### src/rtl/xadc_pkg.sv
// Shared constants for the XADC scan/average path: DRP channel addresses,
// result width and the read FSM state encoding.
package xadc_pkg;

   localparam int XADC_DATA_W = 12;

   localparam logic [6:0] VAUX2  = 7'h12;
   localparam logic [6:0] VAUX3  = 7'h13;
   localparam logic [6:0] VAUX10 = 7'h1a;
   localparam logic [6:0] VAUX11 = 7'h1b;

   localparam logic [1:0] ST_IDLE_ENC = 2'd0;
   localparam logic [1:0] ST_READ_ENC = 2'd1;
   localparam logic [1:0] ST_WAIT_ENC = 2'd2;

   typedef enum logic [1:0] {
      IDLE      = ST_IDLE_ENC,
      READ      = ST_READ_ENC,
      WAIT_DRDY = ST_WAIT_ENC
   } state_t;

endpackage

### src/rtl/bar_encoder.sv
// 4-bit level to 16-LED thermometer: level n lights LEDs 0..n.
module bar_encoder (
   input  logic [3:0]  level,
   output logic [15:0] bar
);

   logic [16:0] one_hot;
   logic [16:0] filled;

   // One spare bit lets level 15 produce 0x10000, so the decrement fills all 16 LEDs.
   assign one_hot = 17'd1 << ({1'b0, level} + 5'd1);
   assign filled  = one_hot - 17'd1;
   assign bar     = filled[15:0];

endmodule

### src/rtl/xadc_scan_avg.sv
// Round-robin DRP reader for the XADC: one channel read per end-of-conversion,
// per-channel windowed averaging, tagged results and a bar graph for one channel.
module xadc_scan_avg
   import xadc_pkg::*;
#(
   parameter int                  NUM_CH       = 4,
   parameter logic [7*NUM_CH-1:0] CH_ADDR      = {VAUX11, VAUX10, VAUX3, VAUX2},
   parameter int                  AVG_LOG2     = 2,
   parameter int                  DRDY_TIMEOUT = 63,
   localparam int                 CH_W         = (NUM_CH > 1) ? $clog2(NUM_CH) : 1
) (
   input  logic            clock,
   input  logic            reset,
   input  logic            eoc,
   input  logic            drdy,
   input  logic [15:0]     do_in,
   output logic            den,
   output logic [6:0]      daddr,
   output logic            sample_valid,
   output logic [CH_W-1:0] sample_ch,
   output logic [11:0]     sample_data,
   input  logic [CH_W-1:0] disp_sel,
   output logic [15:0]     bar,
   output logic            timeout_err
);

   localparam int ACC_W = XADC_DATA_W + AVG_LOG2;
   localparam int CNT_W = AVG_LOG2 + 1;
   localparam int TMR_W = $clog2(DRDY_TIMEOUT + 1);
   localparam logic [CNT_W-1:0] CNT_LAST = CNT_W'((1 << AVG_LOG2) - 1);
   localparam logic [CH_W-1:0]  PTR_LAST = CH_W'(NUM_CH - 1);
   localparam logic [TMR_W-1:0] TMR_LAST = TMR_W'(DRDY_TIMEOUT - 1);

   state_t              state_reg, state_next;
   logic [CH_W-1:0]     ptr_reg;
   logic [TMR_W-1:0]    tmr_reg;
   logic [ACC_W-1:0]    acc_reg [NUM_CH];
   logic [CNT_W-1:0]    cnt_reg [NUM_CH];
   logic                sample_valid_reg;
   logic [CH_W-1:0]     sample_ch_reg;
   logic [11:0]         sample_data_reg;
   logic [15:0]         bar_reg;
   logic                timeout_err_reg;

   logic                accept;
   logic                expire;
   logic                window_done;
   logic [ACC_W-1:0]    acc_sum;
   logic [CH_W-1:0]     sel_eff;
   logic [15:0]         bar_level;
   logic [6:0]          addr_tbl [NUM_CH];
   logic                unused_low_bits;

   for (genvar gi = 0; gi < NUM_CH; gi++) begin : g_addr
      assign addr_tbl[gi] = CH_ADDR[7*gi +: 7];
   end

   // daddr follows ptr, which only moves when leaving WAIT_DRDY, so it is stable for the whole read.
   assign daddr           = addr_tbl[ptr_reg];
   assign acc_sum         = acc_reg[ptr_reg] + ACC_W'(do_in[15:4]);
   assign window_done     = accept && (cnt_reg[ptr_reg] == CNT_LAST);
   assign sel_eff         = (32'(disp_sel) < NUM_CH) ? disp_sel : '0;
   assign unused_low_bits = ^do_in[3:0];

   always_comb begin
      state_next = state_reg;
      den        = 1'b0;
      accept     = 1'b0;
      expire     = 1'b0;
      unique case (state_reg)
         IDLE: begin
            if (eoc) state_next = READ;
         end
         READ: begin
            den        = 1'b1;
            state_next = WAIT_DRDY;
         end
         WAIT_DRDY: begin
            if (drdy) begin
               accept     = 1'b1;
               state_next = IDLE;
            end else if (tmr_reg == TMR_LAST) begin
               expire     = 1'b1;
               state_next = IDLE;
            end
         end
         default: state_next = IDLE;
      endcase
   end

   always_ff @(posedge clock or posedge reset) begin
      if (reset) begin
         state_reg        <= IDLE;
         ptr_reg          <= '0;
         tmr_reg          <= '0;
         sample_valid_reg <= 1'b0;
         sample_ch_reg    <= '0;
         sample_data_reg  <= '0;
         bar_reg          <= 16'h0001;
         timeout_err_reg  <= 1'b0;
      end else begin
         state_reg        <= state_next;
         tmr_reg          <= (state_reg == WAIT_DRDY) ? tmr_reg + 1'b1 : '0;
         sample_valid_reg <= window_done;
         if (accept || expire) ptr_reg <= (ptr_reg == PTR_LAST) ? '0 : ptr_reg + 1'b1;
         if (expire) timeout_err_reg <= 1'b1;
         if (window_done) begin
            sample_ch_reg   <= ptr_reg;
            sample_data_reg <= acc_sum[AVG_LOG2 +: XADC_DATA_W];
         end
         if (sample_valid_reg && (sample_ch_reg == sel_eff)) bar_reg <= bar_level;
      end
   end

   // A finished window clears its slot in the same edge that launches the result.
   always_ff @(posedge clock or posedge reset) begin
      if (reset) begin
         for (int i = 0; i < NUM_CH; i++) begin
            acc_reg[i] <= '0;
            cnt_reg[i] <= '0;
         end
      end else if (accept) begin
         for (int i = 0; i < NUM_CH; i++) begin
            if (ptr_reg == CH_W'(i)) begin
               acc_reg[i] <= window_done ? '0 : acc_sum;
               cnt_reg[i] <= window_done ? '0 : cnt_reg[i] + 1'b1;
            end
         end
      end
   end

   bar_encoder u_bar_encoder (
      .level (sample_data_reg[11:8]),
      .bar   (bar_level)
   );

   assign sample_valid = sample_valid_reg;
   assign sample_ch    = sample_ch_reg;
   assign sample_data  = sample_data_reg;
   assign bar          = bar_reg;
   assign timeout_err  = timeout_err_reg;

endmodule

### config.mk
export PLATFORM = ihp-sg13g2
export DESIGN_NAME = xadc_scan_avg
export DESIGN_NICKNAME = d
export VERILOG_FILES = /design/src/rtl/xadc_pkg.sv /design/src/rtl/bar_encoder.sv /design/src/rtl/xadc_scan_avg.sv
export SDC_FILE = /design/constraint.sdc
export NUM_CORES = 1
export LEC_CHECK = 0
export BUFFER_PORTS_ARGS = -buffer_cell sg13g2_buf_4
export CAP_MARGIN = 10
export CORE_MARGIN = 25
export CORE_UTILIZATION = 64
export CTS_CLUSTER_DIAMETER = 200
export DETAILED_ROUTE_END_ITERATION = 7
export PLACE_DENSITY = 0.88
export SLEW_MARGIN = 5
export SYNTH_ARGS = -nofsm -noshare
export SYNTH_HDL_FRONTEND = slang
export SYNTH_SLANG_ARGS = --single-unit
### constraint.sdc
create_clock -name clock -period 5.31 [get_ports clock]
set_input_delay 0.2655 -clock clock [delete_from_list [all_inputs] [get_ports clock]]
set_output_delay 0.2655 -clock clock [all_outputs]
set_load 0.01 [all_outputs]
==> results of run 1 <==
-- stage by stage --
| step | util | power (mW) | instances | setup WS [ns] | cell area (µm²) |
|---|---|---|---|---|---|
| 5_1_grt | 0.739 | 3.43 | 696 | 1.87 | 11800 |
| 4_1_cts | 0.739 | 3.26 | 696 | 2.16 | 11800 |
| 3_3_place_gp | 0.713 | 2.75 | 676 | 2.32 | 11400 |
| 6_report | 0.739 | 3.26 | 696 | 2.07 | 11800 |
| 2_1_floorplan | - | 2.52 | 613 | 2.96 | 10600 |
| 3_5_place_dp | 0.713 | 2.83 | 676 | 2.24 | 11400 |
-- power by group through the flow --
stage / Combinational (mW) / Sequential [mW] / Clock (mW)
floorplan: 0.932 / 1.59 / 0
global placement: 1.15 / 1.60 / 0
detailed placement: 1.21 / 1.62 / 0
CTS: 1.23 / 1.60 / 0.426
global route: 1.35 / 1.62 / 0.459
finish: 1.24 / 1.60 / 0.421
-- routing by layer --
layer   track usage  up-vias
Metal1            -     2371
Metal2        0.215     2193
Metal3        0.118      173
Metal4      0.00416        5
Metal5            0        -
-- final cells by class --
type / count / area share
Multi-Input combinational cell: 428 / 0.396
Sequential cell: 109 / 0.454
Clock buffer: 17 / 0.0333
Tie cell: 6 / 0.00370
Inverter: 14 / 0.00663
Timing Repair Buffer: 119 / 0.105
Clock inverter: 3 / 0.00139
-- cell families (layout without fill, tap and decap cells) --
group,Yosys count,in the layout,share of synthesized area
buffers and inverters,70,153,0.0506
AO/OA/AOI/OAI,124,124,0.111
other,2,6,0.00138
flip-flops,109,109,0.506
XOR/XNOR,30,30,0.0413
multiplexers,37,37,0.0882
AND/OR/NAND/NOR,237,237,0.201
-- worst min path at each step --
stage | start | end | slack [ns] | cells past startpoint
6_report | eoc | state_reg[0]$_DFFE_PP0P_ | 0.07 | 3
5_1_grt | eoc | state_reg[0]$_DFFE_PP0P_ | 0.02 | 3
4_1_cts | eoc | state_reg[0]$_DFFE_PP0P_ | 0.06 | 3
3_5_place_dp | cnt_reg[5]$_DFFE_PP0P_ | cnt_reg[5]$_DFFE_PP0P_ | 0.27 | 1
3_3_place_gp | cnt_reg[2]$_DFFE_PP0P_ | cnt_reg[2]$_DFFE_PP0P_ | 0.26 | 1
2_1_floorplan | cnt_reg[11]$_DFFE_PP0P_ | cnt_reg[11]$_DFFE_PP0P_ | 0.25 | 2
-- worst max-delay path: stages (launching register included) --
cell and delay [ns]:
dfrbpq_1 0.29, buf_1 0.28, buf_1 0.36, mux4_1 0.28, buf_1 0.18, nor2_1 0.11, nor3_2 0.14, nand2_2 0.08
nor4_2 0.24, nor4_1 0.12, nor3_1 0.37, buf_1 0.24, buf_1 0.20, or4_1 0.13, nand3_1 0.08
-- placed cells by master, fill, tap and decap left out, types with 8 or more instances in the layout --
cell type,Yosys,routed
a22oi_1,8,8
nand3_1,20,20
nor2_1,36,36
dfrbpq_1,109,109
a21oi_1,16,16
o21ai_1,91,91
inv_1,13,16
nor4_1,9,9
nand2_1,81,81
mux4_1,13,13
buf_4,0,52
mux2_1,24,24
nor3_1,17,17
or2_1,11,11
nand2b_1,16,16
buf_1,49,68
buf_8,0,16
nand4_1,8,8
xnor2_1,23,23
or4_1,8,8
==> flow_summary_export.csv, run 1 <==
group,metric,value,unit
status,outcome,"complete, but fails checks",
status,failed_checks,"max-fanout violations",
timing,drv_fanout,1,
global_routing,grt_overflow,0,
floorplanning,ios,62,
global_routing,grt_pass1_vias,4653,
drt,routedWlPerCell,27.2,µm
yosys,synth_top_area_frac,0.506,
place,io_buffers,51,
timing,finalCritPeriodShare,0.610,
finish,regArea,5340,µm²
worst_setup_path,crit_type,"reg2reg",
power_and_ir_drop,p_seq_frac,0.492,
timing,grt_setup_unrepaired,"false",
timing,finalSetupViolCount,0,
power_and_ir_drop,clockPowerShare,0.129,
clocking,postCtsHoldBufs,0,
worst_setup_path,reg2regPathDepth,14,
finish,multi_input_area,4660,µm²
clocking,clk_latency,0.34,ns
global_routing,grt_pass1_wl,30100,µm
drt,ant_nets,0,
timing,period_minus_slack,3.24,ns
drt,dr.pass1.iters,4,
timing,max_freq,309,MHz
yosys,synth_cells,609,
clocking,clk_pin_slew,0.04,ns
power_and_ir_drop,irDropWorstVdd,3.65,mV
power_and_ir_drop,p_leak,345,nW
yosys,ys_seq_area_frac,0.506,
worst_setup_path,critPathCaptureType,"flop",
hold_path,holdCritPathClass,"in2reg",
clocking,root_buffer,"buf_4",
timing,finalHoldViolCount,0,
worst_setup_path,r2r-start,"ptr_reg[0]$_DFFE_PP0P_",
global_routing,antenna_found_initial,0,
worst_setup_path,arrival,3.45,ns
timing,fin_setup_tns,0,ns
floorplanning,rows,33,
power_and_ir_drop,p_int,2.23,mW
yosys,syn_area,10500,µm²
floorplanning,die_w,178,µm
timing,holdWs,0.0678,ns
clocking,cts_buffers,17,
flow_run,cap_violations,0,
clocking,cts_tree,"done",
clocking,clockBufferDepth,2,
timing,drv_slew,0,
worst_setup_path,worstPathMaxFanout,8,
yosys,synthTopCellsByCount,"109 x dfrbpq_1, 91 x o21ai_1, 81 x nand2_1",
finish,n_antenna_cell,0,
drt,num_vias,4742,
global_routing,grt_max_degree,17,
yosys,ys_types,35,
clocking,cts_resized,0,
yosys,yosys_warnings,1,
place,gp_congestion,0.517,
finish,num-nets-final,717,
clocking,post-cts-setup-buffer-count,0,
timing,relSlewSlack,0.834,
power_and_ir_drop,swShare,0.316,
finish,nFillCells,665,
worst_setup_path,reg2reg_slack,2.07,ns
floorplanning,start_util,0.662,
place,dp_hpwl,14500,µm
finish,drive_gt1_frac,0.109,
finish,largest_register_ffs,56,
floorplanning,die_h,178,µm
drt,top_layer,"Metal5",
power_and_ir_drop,p_comb_frac,0.379,
drt,metal3_length,7980,µm
drt,routed_wl,19000,µm
worst_setup_path,startpoint,"ptr_reg[0]$_DFFE_PP0P_",
yosys,syn_area_per_cell,17.3,µm²
clocking,htree_levels,4,
clocking,cts.sinks,109,
drt,metal2_length,9930,µm
floorplanning,coreArea,15900,µm²
yosys,synthTopCellsByArea,"dfrbpq_1 51%, o21ai_1 7.8%, nand2_1 5.6%",
floorplanning,die_area,31800,µm²
finish,syn_to_final_growth,11.5,%
floorplanning,num_tap_cells,0,
timing,skew,0.00845,ns
worst_setup_path,r2r-end,"acc_reg[55]$_DFFE_PP0P_",
yosys,synth_most_common_cell,"dfrbpq_1",
worst_setup_path,critical_path_required,5.52,ns
yosys,yosysTopAreaCell,"dfrbpq_1",
yosys,synthFlopType,"dfrbpq_1",
global_routing,track_usage,0.0812,
drt,first_iter_violations,369,
drt,drc,0,
drt,metal4_length,1020,µm
power_and_ir_drop,cellPowerDensity,277,nW/µm²
timing,tightest_slew,0.417,ns
power_and_ir_drop,power_switching,1.03,mW
worst_setup_path,crit_end,"acc_reg[55]$_DFFE_PP0P_",
worst_setup_path,start_kind,"flop",
drt,vias_per_cell,6.81,
yosys,ys_seq_elements,109,
(Power assumes the default switching activity.)
==> run 2, diff against run 1 <==
Settings changed: CORE_UTILIZATION 64 to 59, PLACE_DENSITY 0.88 to 0.82.
Clock period 5.31 ns to 3.3 ns, I/O delays scaled along.
==> flow_summary_export.csv, run 2 (synthesized netlist as in run 1, its figures left out) <==
group,metric,value,unit
timing,drv_fanout,1,
finish,post-route-util,0.692,
finish,syn_to_final_growth,12.0,%
global_routing,grt_max_degree,17,
clocking,clockBufferDepth,2,
timing,finalCritPeriodShare,0.751,
worst_setup_path,reg2regPathDepth,11,
clocking,clk_pin_slew,0.04,ns
floorplanning,ios,62,
drt,vias_per_cell,6.61,
timing,max_freq,403,MHz
clocking,postCtsHoldBufs,1,
drt,routed_wl,18800,µm
global_routing,antenna_found_initial,0,
timing,finalHoldViolCount,0,
power_and_ir_drop,p_leak,413,nW
global_routing,track_usage,0.0757,
floorplanning,start_util,0.617,
hold_path,holdCritPathClass,"in2reg",
clocking,cts_resized,0,
drt,drc,0,
worst_setup_path,start_kind,"flop",
clocking,cts.sinks,109,
worst_setup_path,r2r-start,"ptr_reg[0]$_DFFE_PP0P_",
worst_setup_path,critical_path_required,3.50,ns
timing,period_minus_slack,2.48,ns
floorplanning,die_h,184,µm
flow_run,cap_violations,0,
timing,fin_setup_tns,0,ns
hold_path,holdPathEnd,"timeout_err$_DFFE_PP0P_",
timing,drv_slew,0,
worst_setup_path,r2r-end,"acc_reg[41]$_DFFE_PP0P_",
worst_setup_path,arrival,2.68,ns
floorplanning,coreArea,17100,µm²
hold_path,min-delay-start,"drdy",
place,dp_hpwl,15000,µm
clocking,cts_buffers,17,
clocking,root_buffer,"buf_4",
timing,relSlewSlack,0.853,
finish,largest_register_ffs,56,
global_routing,grt_overflow,0,
timing,grt_setup_unrepaired,"false",
place,dpl_cell_area,11400,µm²
worst_setup_path,critPathCaptureType,"flop",
place,gp_congestion,0.514,
global_routing,grt_pass1_wl,30100,µm
floorplanning,rows,34,
clocking,clk_latency,0.33,ns
finish,mostFrequentLayoutCell,"dfrbpq_1",
clocking,cts_tree,"done",
power_and_ir_drop,irDropWorstVdd,3.91,mV
drt,num_vias,4637,
place,io_buffers,51,
finish,final_cell_area,11800,µm²
drt,ant_nets,0,
worst_setup_path,startpoint,"ptr_reg[0]$_DFFE_PP0P_",
drt,routedWlPerCell,26.8,µm
status,outcome,"complete, but fails checks",
worst_setup_path,crit_type,"reg2reg",
finish,final_cell_mix,"109 x dfrbpq_1, 91 x o21ai_1, 81 x nand2_1, 72 x buf_1, 52 x buf_4",
clocking,post-cts-setup-buffer-count,0,
floorplanning,num_tap_cells,0,
clocking,htree_levels,4,
floorplanning,die_area,33800,µm²
drt,first_iter_violations,287,
finish,drive_gt1_frac,0.110,
worst_setup_path,worstPathMaxFanout,8,
power_and_ir_drop,power,5.25,mW
worst_setup_path,reg2reg_slack,0.82,ns
floorplanning,die_w,184,µm
power_and_ir_drop,cellPowerDensity,444,nW/µm²
timing,tightest_slew,0.369,ns
hold_path,hold_depth,3,
timing,finalSetupViolCount,0,
drt,dr.pass1.iters,4,
timing,skew,0.00455,ns
status,failed_checks,"max-fanout violations",
global_routing,grt_pass1_vias,4636,
finish,num-nets-final,723,
finish,n_antenna_cell,0,
-- run 2: cell count changes in the layout (fill, tap and decap cells not counted), sizes merged --
cell	delta
dlygate4sd3	+1
buf	+5
-- run 2: worst max-delay path by stage --
stage                                   end  slack, ns  cells after the start
floorplan            acc_reg[0]$_DFFE_PP0P_       1.06                      1
global placement    acc_reg[27]$_DFFE_PP0P_       0.90                     11
detailed placement  acc_reg[41]$_DFFE_PP0P_       0.86                     11
CTS                 acc_reg[41]$_DFFE_PP0P_       0.83                     11
global route        acc_reg[13]$_DFFE_PP0P_       0.63                     11
finish              acc_reg[41]$_DFFE_PP0P_       0.82                     11
-- run 2: critical path, stage by stage, from the launching register on --
cell	delay [ns]
dfrbpq_1	0.32
buf_2	0.25
mux4_1	0.31
xnor2_1	0.14
nor3_2	0.14
nand2_2	0.08
nor4_2	0.22
nor4_1	0.10
nor3_1	0.33
buf_1	0.24
or4_1	0.13
nand3_1	0.08
-- run 2: cell type report --
cell class	instances	area [µm²]
Clock buffer	17	392
Multi-Input combinational cell	428	4660
Tie cell	6	43.5
Timing Repair Buffer	125	1290
Sequential cell	109	5340
Clock inverter	3	16.3
Fill cell	745	5270
Inverter	14	78.0
-- run 2: routing by layer --
layer	global-route usage	wire length, µm	up-vias
Metal1	-	-	2387
Metal2	0.199	10100	2141
Metal3	0.112	8010	109
Metal4	0.00186	673	0
Metal5	0	0	-
-- run 2: power breakdown --
group / internal, mW / total [mW] / switching, mW
clock: 0.368 / 0.675 / 0.306
combinational: 0.826 / 1.99 / 1.16
sequential: 2.40 / 2.59 / 0.189
-- run 2: metrics by stage --
step           std cells  hold WS, ns  setup WS (ns)
4_1_cts              702       0.0699          0.832
3_5_place_dp         681        0.267          0.857
5_1_grt              702       0.0537          0.630
3_3_place_gp         681        0.263          0.903
6_report             702       0.0865          0.822
2_1_floorplan        613        0.247           1.06
